--- src/rtl/mngr_pkg.sv ---
// mngr_pkg: shared widths and message type for the proc2mngr arbiter.
//   MNGR_MSG_W : width of one manager-channel message
//   XFER_CNT_W : width of the output-handshake counter
//   mngr_msg_t : one manager-channel message
package mngr_pkg;

    localparam int MNGR_MSG_W = 32;
    localparam int XFER_CNT_W = 16;

    typedef logic [MNGR_MSG_W-1:0] mngr_msg_t;

endpackage

--- src/rtl/mngr_rr_pick.sv ---
// mngr_rr_pick: combinational round-robin pick.
// The request vector is rotated so that requester `ptr` lands at bit 0.
// The lowest set bit is then found, and the offset is added back to `ptr`
// modulo NREQ.
//   req     in  NREQ  request vector
//   ptr     in  ID_W  highest-priority requester, always < NREQ
//   gnt_val out 1     any request present
//   gnt_idx out ID_W  winning requester, always < NREQ
module mngr_rr_pick #(
    parameter int NREQ = 4,
    parameter int ID_W = $clog2(NREQ)
) (
    input  logic [NREQ-1:0] req,
    input  logic [ID_W-1:0] ptr,
    output logic            gnt_val,
    output logic [ID_W-1:0] gnt_idx
);

    localparam int SUM_W = ID_W + 1;

    logic [NREQ-1:0]  rot;
    logic [ID_W-1:0]  off;
    logic [SUM_W-1:0] sum;

    // Shifting a doubled copy right by ptr is a rotate that needs no modulo.
    assign rot     = NREQ'({req, req} >> ptr);
    assign gnt_val = |req;

    always_comb begin
        off = '0;
        for (int k = NREQ - 1; k >= 0; k--) begin
            if (rot[k]) begin
                off = ID_W'(k);
            end
        end
    end

    // The subtraction below stands in for a true modulo. It keeps the index
    // inside 0..NREQ-1 when NREQ is not a power of two.
    always_comb begin
        sum = {1'b0, ptr} + {1'b0, off};
        if (sum >= SUM_W'(NREQ)) begin
            sum = sum - SUM_W'(NREQ);
        end
    end

    assign gnt_idx = sum[ID_W-1:0];

endmodule

--- src/rtl/mngr_arb.sv ---
// mngr_arb: round-robin arbiter that merges NREQ val/rdy requesters onto the
// single proc2mngr manager port through a one-entry output register.
//   clk      in  1            rising-edge clock
//   rst      in  1            asynchronous active-low reset
//   req_val  in  NREQ         per-requester valid
//   req_rdy  out NREQ         per-requester ready, at most one bit high
//   req_msg  in  NREQ*MSG_W   requester i at [i*MSG_W +: MSG_W]
//   out_val  out 1            manager-port valid
//   out_rdy  in  1            manager-port ready
//   out_msg  out MSG_W        buffered message
//   out_src  out ID_W         requester that supplied out_msg
//   xfer_cnt out XFER_CNT_W   completed output handshakes, wrapping
module mngr_arb
    import mngr_pkg::*;
#(
    parameter int  NREQ  = 4,
    parameter int  MSG_W = MNGR_MSG_W,
    localparam int ID_W  = $clog2(NREQ)
) (
    input  logic                  clk,
    input  logic                  rst,
    input  logic [NREQ-1:0]       req_val,
    output logic [NREQ-1:0]       req_rdy,
    input  logic [NREQ*MSG_W-1:0] req_msg,
    output logic                  out_val,
    input  logic                  out_rdy,
    output logic [MSG_W-1:0]      out_msg,
    output logic [ID_W-1:0]       out_src,
    output logic [XFER_CNT_W-1:0] xfer_cnt
);

    logic [ID_W-1:0]  ptr;
    logic [ID_W-1:0]  gnt_idx;
    logic             gnt_val;
    logic             can_load;
    logic             in_xfer;
    logic             out_xfer;
    logic [MSG_W-1:0] gnt_msg;

    mngr_rr_pick #(
        .NREQ (NREQ),
        .ID_W (ID_W)
    ) u_pick (
        .req     (req_val),
        .ptr     (ptr),
        .gnt_val (gnt_val),
        .gnt_idx (gnt_idx)
    );

    // rst is included so that no requester sees ready while reset holds the
    // output stage empty.
    assign can_load = (!out_val || out_rdy) && rst;
    assign in_xfer  = can_load && gnt_val;
    assign out_xfer = out_val && out_rdy;

    always_comb begin
        req_rdy = '0;
        gnt_msg = '0;
        for (int i = 0; i < NREQ; i++) begin
            if (gnt_idx == ID_W'(i)) begin
                req_rdy[i] = in_xfer;
                gnt_msg    = req_msg[i*MSG_W +: MSG_W];
            end
        end
    end

    always_ff @(posedge clk or negedge rst) begin
        if (!rst) begin
            out_val  <= 1'b0;
            out_msg  <= '0;
            out_src  <= '0;
            ptr      <= '0;
            xfer_cnt <= '0;
        end else begin
            if (in_xfer) begin
                out_val <= 1'b1;
                out_msg <= gnt_msg;
                out_src <= gnt_idx;
                ptr     <= (gnt_idx == ID_W'(NREQ - 1)) ? '0 : gnt_idx + ID_W'(1);
            end else if (out_xfer) begin
                out_val <= 1'b0;
            end
            if (out_xfer) begin
                xfer_cnt <= xfer_cnt + XFER_CNT_W'(1);
            end
        end
    end

endmodule

--- config.mk ---
export PLATFORM = asap7
export DESIGN_NAME = mngr_arb
export DESIGN_NICKNAME = d
export VERILOG_FILES = /design/src/rtl/mngr_pkg.sv /design/src/rtl/mngr_rr_pick.sv /design/src/rtl/mngr_arb.sv
export SDC_FILE = /design/constraint.sdc
export NUM_CORES = 1
export LEC_CHECK = 0
export BUFFER_PORTS_ARGS = -buffer_cell BUFx2_ASAP7_75t_R
export CAP_MARGIN = 20
export CORE_MARGIN = 2
export CORE_UTILIZATION = 49
export CORNER = BC
export DETAILED_ROUTE_END_ITERATION = 7
export PLACE_DENSITY = 0.83
export SYNTH_ARGS = -nofsm -noshare
export SYNTH_HDL_FRONTEND = slang
export SYNTH_SLANG_ARGS = --single-unit
--- constraint.sdc ---
# times in ps, capacitances in fF
create_clock -name clk -period 293 [get_ports clk]
set_input_delay 43.95 -clock clk [delete_from_list [all_inputs] [get_ports clk]]
set_output_delay 43.95 -clock clk [all_outputs]
set_load 1 [all_outputs]
==> summary.txt, run 1 <==
Setup path
  – Reg-to-reg endpoint: out_msg[12]$_DFFE_PN0P_
  – Crit path capture type: primary output
  – Critical Path End: req_rdy[2]
  – Worst-path maximum fanout: 35
  – CP Launch Type: register
  – Slowest cell on the critical path: DFFASRHQNx1
  – Delay-heaviest family, CP: buffers and inverters
  – Setup crit start: ptr[1]$_DFFE_PN0P_
  – Reg2Reg Setup Slack: 50 ps
  – CP Cell Sequence: BUFx3, AOI21x1, OR3x1, AND4x1, BUFx4f, INVx1, AND3x1, BUFx2
  – WS Path Type: reg2out
  – CP max stage delay: 55 ps
  – Worst reg-to-reg path cell count: 10
  – Worst Path Buf+Inv: 4
  – Arr. time, crit path: 236 ps
  – Instance count on the critical path: 8
  – Crit path required time: 249 ps
  – Worst R2R Start: ptr[0]$_DFFE_PN0P_

Power
  – Peak supply drop: between 9000 and 10000 uV
  – Clock group share of total power: 0.075
  – Sw frac: 0.3773
  – Sequential share of power: 0.313
  – Psw: 0.6207 mW
  – P per Cell Area: 23540 mW/mm2
  – Cell Int Power: 1.024 mW
  – Leak: 34.63 nW
  – Power Total: roughly 1.6 mW
  – Comb pwr share: 0.611

Status
  – Status: finished clean

Layout
  – Final nets: 747
  – Layout Utilization: 0.6855
  – Register area: ~20 um2
  – Final-layout fill cell count: 574
  – Commonest non-fill, non-tap cell in the layout: BUFx2
  – Final Instance Count excl. Fillers: ~700
  – Most frequent cells in the layout: BUFx2 (195), INVx1 (55), DFFASRHQNx1 (53), TIEHIx1 (53), AO21x1 (39)
  – Synth-to-layout area growth: 35.46%
  – # diodes: 0
  – Share of cells above drive strength 1: 0.5563
  – Multi-input gate area: 26.49 um2

Routing
  – DRC viols: 0
  – Vias per cell: 6.948
  – DRT iter0 DRCs: 72
  – Drt wl/cell: 2.314 um
  – Final wirelength: around 1.6 mm
  – Via count: 4773
  – Drt pass-1 iters: 4
  – Post-DRT Antenna Nets: 0

Timing
  – RSZ-0062 raised after global routing: false
  – Post-layout min period: 280.2 ps
  – Fin crit share: 0.9562
  – Max Clk Rate: between 3000 and 4000 MHz
  – Final-report setup violation count: 0
  – Final Hold Vio Count: 0
  – Worst Clk Skew: 4.344 ps
  – Slew at the pin with the worst max-slew slack: 138.7 ps
  – Total negative slack: 0 ps
  – Final Max Slew Viols: 0
  – Relative slew slack: 0.5665

Placed design
  – Port Buffers: 189
  – Cells after DPL: between 600 and 700
  – DP HPWL: 1.275 mm
  – Routability cong.: ~0.59

Logic synthesis
  – Dominant cell type by area after synthesis: DFFASRHQNx1
  – Synth Cell Area: 51.60 um2
  – Post-synthesis sequential area ratio: 0.3894
  – Mean Syn Cell Area: 0.1365 um2
  – Syn Inst Count: 378
  – Yosys top cell area share: 0.3894
  – YS warnings: 1
  – Yosys reg bits: 53
  – Synth area leaders: DFFASRHQNx1 (39%), AO222x2 (11%), OA211x2 (7.5%)
  – Distinct cells, synth: 27

Global route
  – Global-route wire length before repair: 2.399 mm
  – Vias in the first global route: 4343
  – Gr ovfl total: 0
  – GR Util All Layers: 0.09057
  – Largest net degree at the start of global routing: 69

Clock network
  – Clk sinks: 53
  – Worst-Skew Late Latency: 44 ps
  – CTS tree: built
  – Maximum clock path buffer count: 2
  – Worst-path clk slew: 36 ps
  – H-tree depth: 2
  – CTS buffer count: 5
  – Root Buffer: BUFx2
  – CTS Hold Buffers Added: 0

Floorplan
  – IO Count: 190
  – Initial Util: 0.5061
  – Rows: 37
  – Die footprint: 203.4 um2
  – Die Ht: 14.26 um
  – DIE WIDTH: 14.26 um
  – Core ar.: around 100 um2

Job
  – Max_cap viols: 0

Hold path
  – Hold Path Class: in2reg
[power by group through the flow]
| stage | Clock, mW | Sequential [mW] | Combinational, mW |
|---|---|---|---|
| 2_1_floorplan | 0 | 0.511 | 0.755 |
| 3_3_place_gp | 0 | 0.530 | 0.950 |
| 3_5_place_dp | 0 | 0.533 | 0.959 |
| 4_1_cts | 0.125 | 0.516 | 0.985 |
| 5_1_grt | 0.132 | 0.523 | 1.06 |
| 6_report | 0.124 | 0.516 | 1.01 |
[Yosys cell counts, drive strengths merged]
cell type  instances
AO32               1
OR4                3
AND3               3
OA211             33
BUF               34
AOI21              2
AO222             32
NAND2             36
OR2                3
XNOR2             12
OAI21              6
OR3                9
AOI221             2
OA21              37
OR5                2
INV               56
NOR3               1
DFFASRHQN         53
AND4               1
NOR2               5
AO21              39
AND2               7
TIEHI              1
[metrics by stage]
step,hold WS [ps],setup WS (ps),instance area [um2]
floorplan,27.05,61.62,53.87
global placement,42.02,35.53,68.35
detailed placement,42.14,33.10,68.35
CTS,18.40,-3.561,69.31
global route,18.12,2.690,69.90
finish,20.51,12.82,69.90
[worst min path at each step]
stage	startpoint	endpoint	slack, ps	cells past startpoint
6_report	out_rdy	out_val$_DFFE_PN0P_	21	3
5_1_grt	out_rdy	out_val$_DFFE_PN0P_	18	3
4_1_cts	out_rdy	out_val$_DFFE_PN0P_	18	3
3_5_place_dp	xfer_cnt[15]$_DFFE_PN0P_	xfer_cnt[15]$_DFFE_PN0P_	42	2
3_3_place_gp	xfer_cnt[15]$_DFFE_PN0P_	xfer_cnt[15]$_DFFE_PN0P_	42	2
2_1_floorplan	rst	out_msg[0]$_DFFE_PN0P_	27	0
[layer usage]
metal | vias to the layer above | routed length (um) | track usage
M2 | 2450 | 498 | 0.1744
M5 | 0 | 203 | 0.07146
M1 | 1771 | - | -
M7 | - | 0 | 0
M4 | 153 | 211 | 0.04619
M6 | 0 | 0 | 0
M3 | 399 | 676 | 0.1595
[registers in the layout, indices dropped and copies added (netlist names)]
| signal | flops |
|---|---|
| out_msg | 32 |
| xfer_cnt | 16 |
| out_src | 2 |
| ptr | 2 |
| out_val | 1 |
[cell type report]
| cell class | instances | area share |
|---|---|---|
| Timing Repair Buffer | 208 | 0.2255 |
| Sequential cell | 53 | 0.2874 |
| Tap cell | 74 | 0.03087 |
| Tie cell | 53 | 0.03317 |
| Clock buffer | 6 | 0.006258 |
| Clock inverter | 2 | 0.002503 |
| Multi-Input combinational cell | 235 | 0.3790 |
| Inverter | 56 | 0.03525 |
[what timing repair did]
action                                  4_1_cts  5_1_grt
gates cloned                                  0        1
endpoints found under the setup margin        3        3
pin swaps                                     0        3
setup buffers                                 3        5
gates resized for setup                       2        3
[worst reg2reg max path: cells and delay by family (launching register included)]
kind	cells	stage delay (ps)
buf+inv	4	73
simple gates	2	19
flops	1	47
compound gates	4	101
[cells by family after synthesis]
family                    synth area share
AOI/OAI and AO/OA                   0.3507
xor gates and xnor gates           0.03758
buffers and inverters              0.09805
DFF                                 0.3894
other                            0.0008477
and+or+nand+nor                     0.1235
Note: power is estimated with default switching activity, not from simulation.
==> run 2, diff against run 1 <==
--- a/config.mk
+++ b/config.mk
@@ -8,10 +8,12 @@
 export BUFFER_PORTS_ARGS = -buffer_cell BUFx2_ASAP7_75t_R
 export CAP_MARGIN = 20
 export CORE_MARGIN = 2
-export CORE_UTILIZATION = 49
+export CORE_UTILIZATION = 48
 export CORNER = BC
 export DETAILED_ROUTE_END_ITERATION = 7
-export PLACE_DENSITY = 0.83
+export PLACE_DENSITY = 0.82
 export SYNTH_ARGS = -nofsm -noshare
 export SYNTH_HDL_FRONTEND = slang
+export SYNTH_HIERARCHICAL = 1
+export SYNTH_MINIMUM_KEEP_SIZE = 0
 export SYNTH_SLANG_ARGS = --single-unit
==> run 2 against run 1 <==
  * Core utilization decreased by 1.1 points
  * Synthesized area decreased by 2.7%
  * Sequential power decreased by 11%
  * Global-route usage about the same
  * First-iteration DRC count increased by 49%
  * Die area decreased by 0.45%
  * Sequential share of layout area increased by 0.62 points
  * Critical path depth unchanged
  * Synthesized cell count decreased by 1.3%
  * Via count decreased by 3.6%
  * Combinational power decreased by 26%
  * Non-clock buffer count decreased by 6
  * Critical path type unchanged
  * Critical endpoint is now req_rdy[1]
==> summary.txt, run 2 <==
Status
  – Status: finished clean

Power
  – Sw frac: 0.3708 (-0.006547)
  – Comb pwr share: 0.559 (-0.052)
  – Cell Int Power: 0.8426 mW (-18%)
  – Psw: 0.4965 mW (-20%)
  – Clock group share of total power: 0.100 (+0.025)
  – Sequential share of power: 0.342 (+0.029)
  – Peak supply drop: 6303 uV (-35%)
  – P per Cell Area: 19570 mW/mm2 (-17%)
  – Leak: 33.45 nW (-3.4%)

Floorplan
  – Initial Util: 0.4953 (-0.01082)
  – Die Ht: 14.23 um (-0.22%)
  – Rows: 37 (unchanged)
  – Die footprint: 202.5 um2 (-0.45%)
  – Core ar.: 101.4 um2 (-0.53%)
  – DIE WIDTH: 14.23 um (-0.22%)
  – IO Count: 190 (unchanged)

Global route
  – Gr ovfl total: 0 (unchanged)
  – Largest net degree at the start of global routing: 55 (-20%)
  – GR Util All Layers: 0.09032 (-0.0002529)
  – Vias in the first global route: 4355 (+0.28%)
  – Global-route wire length before repair: 2.298 mm (-4.2%)

Clock network
  – Worst-path clk slew: 36 ps (about the same)
  – Maximum clock path buffer count: 2 (unchanged)
  – CTS buffer count: 5 (unchanged)
  – Clk sinks: 53 (unchanged)
  – CTS tree: built
  – H-tree depth: 2 (unchanged)
  – Worst-Skew Late Latency: 44 ps (about the same)
  – Root Buffer: BUFx2

Logic synthesis
  – Post-synth ARST share: 1.000 (unchanged)
  – Dominant cell type by area after synthesis: DFFASRHQNx1
  – Post-synthesis sequential area ratio: 0.4000 (+0.01062)
  – Yosys reg bits: 53 (unchanged)
  – Distinct cells, synth: 30 (+11%)
  – YS warnings: 33 (+32)
  – Synth cell count leaders: AO21x1 (67), INVx1 (61), DFFASRHQNx1 (53), AND2x2 (46), NOR2x1 (29)
  – Primary FF master, synth: DFFASRHQNx1
  – Most common cell in the netlist: AO21x1
  – Syn Inst Count: 373 (-1.3%)
  – Synth area leaders: DFFASRHQNx1 (40%), AO21x1 (12%), AO222x2 (8.4%)
  – Yosys top cell area share: 0.4000 (+0.01062)
  – Mean Syn Cell Area: 0.1347 um2 (-1.4%)
  – Synth Cell Area: 50.23 um2 (-2.7%)

Setup path
  – Crit path capture type: primary output
  – Crit path required time: 249 ps (about the same)
  – Worst Path Buf+Inv: 4 (unchanged)
  – WS Path Type: reg2out
  – Worst-path maximum fanout: 21 (-40%)
  – CP Cell Sequence: INVx2, NOR2x1, AO22x1, OA22x2, INVx1, BUFx5, AND3x1, BUFx2
  – Delay-heaviest family, CP: buffers and inverters
  – Slowest cell on the critical path: DFFASRHQNx1
  – CP max stage delay: 47 ps (-7 ps)
  – CP Launch Type: register
  – Arr. time, crit path: 237 ps (about the same)

Routing
  – WL M4: 256 um (+21%)
  – DRC viols: 0 (unchanged)
  – DRT M2 WL: 488 um (-2.0%)
  – M3 WL: 641 um (-5.2%)
  – Vias per cell: 6.735 (-3.1%)
  – Drt pass-1 iters: 3 (-1)
  – Final wirelength: 1.564 mm (-1.6%)
  – Via count: 4600 (-3.6%)
  – Post-DRT Antenna Nets: 0 (unchanged)
  – DRT iter0 DRCs: 107 (+49%)
  – Drt wl/cell: 2.290 um (-1.1%)

Layout
  – Final nets: 743 (-0.54%)
  – Largest regs: out_msg: 32 flops, xfer_cnt: 16 flops
  – Share of cells above drive strength 1: 0.5172 (-0.03904)
  – Final Instance Count excl. Fillers: 683 (-0.58%)
  – Layout Utilization: 0.6747 (-0.01087)
  – # diodes: 0 (unchanged)
  – Commonest non-fill, non-tap cell in the layout: BUFx2
  – Synth-to-layout area growth: 36.23%
  – Register with the most flip-flops: out_msg
  – Most frequent cells in the layout: BUFx2 (194), AO21x1 (67), INVx1 (59), DFFASRHQNx1 (53), TIEHIx1 (53)
  – Largest register FFs: 32 (unchanged)
  – Final-layout fill cell count: 570 (-0.70%)

Placed design
  – Routability cong.: 0.5797 (-2.0%)
  – Cells after DPL: 671 (+0.15%)
  – Pre-CTS setup slack: 33.76 ps (+0.6602 ps)
  – Port Buffers: 189 (unchanged)
  – DP HPWL: 1.273 mm (-0.14%)

Timing
  – Max Clk Rate: 3558 MHz (-0.31%)
  – Post-layout min period: 281.0 ps (+0.8607 ps)
  – Slew at the pin with the worst max-slew slack: 127.9 ps (-10.81 ps)
  – Final-report setup violation count: 0 (unchanged)
  – Final Hold Vio Count: 0 (unchanged)
  – Final Max Slew Viols: 0 (unchanged)
  – WHS: 21.02 ps (+0.5165 ps)
  – RSZ-0062 raised after global routing: false
  – Setup ws final: 11.96 ps (-0.8607 ps)
  – Relative slew slack: 0.6003 (+0.03377)
  – Fin crit share: 0.9592 (+0.002938)
  – Worst Clk Skew: 4.734 ps (+0.3902 ps)
  – Total negative slack: 0 ps (unchanged)

Job
  – Max_cap viols: 0 (unchanged)

Hold path
  – Hold Path Class: in2reg
[run 2: changes by cell type in the layout (fill, tap and decap cells not counted), moves of 24 or more]
cell,before,now
AND2x2,7,46
OA211x2,33,6
NAND2x1,36,5
NOR2x1,5,29
AO21x1,39,67
OA21x2,37,2
[run 2: layer usage]
| layer | global-route usage | share of wire |
|---|---|---|
| M3 | 0.1651 | 0.41 |
| M6 | 0 | 0 |
| M7 | 0 | 0 |
| M4 | 0.05638 | 0.16 |
| M2 | 0.1734 | 0.31 |
| M5 | 0.05387 | 0.11 |
[run 2: power by group through the flow]
stage          clock (mW)  sequential, mW  combinational, mW
2_1_floorplan           0           0.454              0.542
3_3_place_gp            0           0.461              0.728
3_5_place_dp            0           0.464              0.738
4_1_cts             0.135           0.457              0.750
5_1_grt             0.143           0.464              0.785
6_report            0.133           0.457              0.748
[run 2: logic make-up after synthesis]
kind of cell              Yosys count  share of synthesized area
AOI/OAI and AO/OA                 119                     0.2839
xor gates and xnor gates           12                    0.04035
buffers and inverters              88                    0.09405
DFF                                53                     0.4000
other                               1                  0.0008708
and+or+nand+nor                   100                     0.1808
[run 2: final timing paths]
| path | depth (start not counted) | slack, ps | end | from |
|---|---|---|---|---|
| max in group asynchronous | 2 | 232 | out_msg[14]$_DFFE_PN0P_ | rst |
| hold reg to reg | 1 | 40 | out_src[0]$_DFFE_PN0P_ | out_src[0]$_DFFE_PN0P_ |
| min in group asynchronous | 2 | 24 | xfer_cnt[15]$_DFFE_PN0P_ | rst |
| setup reg to reg | 10 | 48 | out_msg[1]$_DFFE_PN0P_ | ptr[1]$_DFFE_PN0P_ |
| hold / removal | 3 | 21 | out_val$_DFFE_PN0P_ | out_rdy |
| setup / recovery | 8 | 12 | req_rdy[1] | ptr[1]$_DFFE_PN0P_ |
[run 2: worst register-to-register path: cells and delay by family (launching register included)]
family                 cells  stage delay, ps
buffers and inverters      3              52
AND/OR/NAND/NOR            2              38
AO/OA/AOI/OAI              5             107
flip-flops                 1              47
[run 2: final cells by class]
type	count	area (um2)	area share
Timing Repair Buffer	202	14.94	0.2184
Clock inverter	2	0.1604	0.002344
Tie cell	53	2.318	0.03388
Inverter	61	2.697	0.03942
Tap cell	74	2.158	0.03154
Clock buffer	6	0.5395	0.007884
Sequential cell	53	20.09	0.2936
Multi-Input combinational cell	232	25.52	0.3729
[run 2: repair_timing]
item	CTS	global route
hold buffers	0	0
gates cloned	1	0
pin swaps	1	0
setup endpoints to repair	2	2
setup buffers	2	1
resized for setup	3	1
endpoints found under the hold margin	0	0
[run 2: stage by stage]
step	area (um2)	power, mW
4_1_cts	68.32	1.343
3_3_place_gp	67.26	1.190
5_1_grt	68.42	1.392
6_report	68.42	1.339
3_5_place_dp	67.26	1.201
2_1_floorplan	52.50	0.9956
==> run 3, diff against run 2 <==
--- a/config.mk
+++ b/config.mk
@@ -5,13 +5,12 @@
 export SDC_FILE = /design/constraint.sdc
 export NUM_CORES = 1
 export LEC_CHECK = 0
-export BUFFER_PORTS_ARGS = -buffer_cell BUFx2_ASAP7_75t_R
+export BUFFER_PORTS_ARGS = -buffer_cell BUFx4_ASAP7_75t_R
 export CAP_MARGIN = 20
 export CORE_MARGIN = 2
-export CORE_UTILIZATION = 48
+export CORE_UTILIZATION = 35
 export CORNER = BC
 export DETAILED_ROUTE_END_ITERATION = 7
-export PLACE_DENSITY = 0.82
 export SYNTH_ARGS = -nofsm -noshare
 export SYNTH_HDL_FRONTEND = slang
 export SYNTH_HIERARCHICAL = 1
==> run 3 against run 2 <==
  * Sequential power hardly changed
  * Count of clock-buffer cells in the layout grew 2
  * Combinational power grew 9.8%
  * Register-to-register slack improved by 2 ps
  * Fmax increased by 0.45%
  * Core utilization is 14 points lower
  * Die area is 26% higher
  * Sequential cell count unchanged
  * Clock power grew 34%
  * Via count down 4.5%
  * Global-route usage decreased by 1.6 points
  * Final cell count increased by 1.3%
==> summary.txt, run 3 (synthesized netlist as in run 2, its figures left out) <==
Setup path
  – CP Launch Type: register
  – WS Path Type: reg2out
  – Arr. time, crit path: 236 ps (about the same)
  – Worst-path maximum fanout: 18 (-14%)
  – Crit path required time: 249 ps (about the same)
  – Crit path capture type: primary output

Layout
  – Largest regs: out_msg: 32 flops, xfer_cnt: 16 flops
  – Share of cells above drive strength 1: 0.5116 (-0.005690)
  – Final-layout fill cell count: 784 (+38%)
  – Final nets: 740 (-0.40%)
  – Largest register FFs: 32 (unchanged)
  – Commonest non-fill, non-tap cell in the layout: BUFx4
  – Register with the most flip-flops: out_msg
  – Most frequent cells in the layout: BUFx4 (194), AO21x1 (67), INVx1 (61), DFFASRHQNx1 (53), TIEHIx1 (53)
  – Synth-to-layout area growth: 47.84%
  – # diodes: 0 (unchanged)

Timing
  – Worst Clk Skew: 3.155 ps (-1.579 ps)
  – Final-report setup violation count: 0 (unchanged)
  – Fin crit share: 0.9549 (-0.004302)
  – Final Hold Vio Count: 0 (unchanged)
  – Post-layout min period: 279.8 ps (-1.261 ps)
  – Final Max Slew Viols: 0 (unchanged)
  – RSZ-0062 raised after global routing: false
  – Total negative slack: 0 ps (unchanged)
  – Max Clk Rate: 3574 MHz (+0.45%)
  – Relative slew slack: 0.5831 (-0.01719)
  – Setup ws final: 13.22 ps (+1.261 ps)
  – Slew at the pin with the worst max-slew slack: 133.4 ps (+5.499 ps)

Clock network
  – Clk sinks: 53 (unchanged)
  – CTS tree: built
  – H-tree depth: 2 (unchanged)
  – Post-CTS Setup Repair Bufs: 0 (-2)
  – Post-CTS sizing: 0 (-3)
  – Worst-path clk slew: 23 ps (-13 ps)
  – Root Buffer: BUFx4
  – Worst-Skew Late Latency: 45 ps (about the same)
  – CTS Hold Buffers Added: 0 (unchanged)
  – CTS buffer count: 5 (unchanged)
  – Maximum clock path buffer count: 2 (unchanged)

Routing
  – DRT M2 WL: 514 um (+5.3%)
  – Drt pass-1 iters: 3 (unchanged)
  – M3 WL: 634 um (-1.1%)
  – WL M4: 249 um (-2.7%)
  – Vias per cell: 6.350 (-5.7%)
  – Final wirelength: 1.602 mm (+2.4%)
  – Via count: 4394 (-4.5%)
  – Post-DRT Antenna Nets: 0 (unchanged)
  – DRT iter0 DRCs: 103 (-3.7%)
  – Drt wl/cell: 2.315 um (+1.1%)
  – DRC viols: 0 (unchanged)

Power
  – Cell Int Power: 0.9700 mW (+15%)
  – Comb pwr share: 0.564 (+0.005)
  – Sequential share of power: 0.313 (-0.029)
  – Peak supply drop: 4849 uV (-23%)
  – Psw: 0.4843 mW (-2.5%)
  – Clock group share of total power: 0.123 (+0.023)
  – Leak: 39.59 nW (+18%)
  – Sw frac: 0.3330 (-0.03778)
  – P per Cell Area: 19590 mW/mm2 (about the same)

Floorplan
  – Die footprint: 255.3 um2 (+26%)
  – Core ar.: 137.9 um2 (+36%)
  – DIE WIDTH: 15.98 um (+12%)
  – IO Count: 190 (unchanged)
  – Initial Util: 0.3642 (-0.1311)
  – Die Ht: 15.98 um (+12%)
  – Rows: 43 (+16%)

Global route
  – GR Util All Layers: 0.07475 (-0.01556)
  – Vias in the first global route: 4272 (-1.9%)
  – Largest net degree at the start of global routing: 55 (unchanged)
  – Global-route wire length before repair: 2.420 mm (+5.3%)
  – Gr ovfl total: 0 (unchanged)

Status
  – Status: finished clean

Placed design
  – Routability cong.: 0.5541 (-4.4%)
  – Port Buffers: 189 (unchanged)
  – Pre-CTS setup slack: 48.72 ps (+14.96 ps)
  – DP HPWL: 1.326 mm (+4.2%)

Job
  – Max_cap viols: 0 (unchanged)

Hold path
  – Hold Path Class: in2reg
run 3: critical path, stage by stage, from the launching register on:
cell	delay [ps]
DFFASRHQNx1	41
INVx1	22
NOR2x1	10
AO22x1	20
OA22x2	20
BUFx3	23
AND2x2	21
AND2x2	14
BUFx4	18
run 3: final timing paths:
path / slack, ps / from / end / cells past startpoint
hold reg to reg: 39 / out_src[0]$_DFFE_PN0P_ / out_src[0]$_DFFE_PN0P_ / 1
setup reg to reg: 50 / ptr[1]$_DFFE_PN0P_ / out_msg[1]$_DFFE_PN0P_ / 9
hold / removal: 25 / out_rdy / out_val$_DFFE_PN0P_ / 3
setup / recovery: 13 / ptr[1]$_DFFE_PN0P_ / req_rdy[3] / 8
min in group asynchronous: 28 / rst / xfer_cnt[15]$_DFFE_PN0P_ / 2
max in group asynchronous: 229 / rst / out_msg[28]$_DFFE_PN0P_ / 2
run 3: final cells by class:
| cell class | instances | area [um2] | share of cell area |
|---|---|---|---|
| multi-input combinational | 231 | 25.37 | 0.3416 |
| timing repair buffer | 200 | 20.25 | 0.2727 |
| sequential | 53 | 20.09 | 0.2706 |
| inverter | 61 | 2.668 | 0.03593 |
| tap | 86 | 2.508 | 0.03377 |
| tie | 53 | 2.318 | 0.03122 |
| clock buffer | 8 | 1.050 | 0.01414 |
run 3: stage by stage:
step,power (mW),instances,utilization,hold slack (ps),instance area (um2)
2_1_floorplan,0.9956,425,-,27.05,52.50
5_1_grt,1.516,692,0.5384,23.88,74.26
3_3_place_gp,1.289,684,0.5308,38.29,73.21
3_5_place_dp,1.295,684,0.5308,38.66,73.21
4_1_cts,1.472,692,0.5384,23.60,74.26
6_report,1.454,692,0.5384,25.45,74.26
run 3: power groups by stage:
stage                     registers [mW]  clock network, mW  logic [mW]
after floorplan                    0.454                  0       0.542
after global placement             0.461                  0       0.828
after detailed placement           0.464                  0       0.831
after CTS                          0.456              0.183       0.833
after global routing               0.463              0.190       0.864
final                              0.455              0.178       0.821
run 3: metal layers:
metal,share of wire,global-route usage,vias to the layer above
M6,0,0,10
M3,0.40,0.1258,308
M4,0.16,0.05853,104
M7,0.0037,0.002205,-
M1,-,-,1679
M5,0.12,0.05603,10
M2,0.32,0.1334,2283
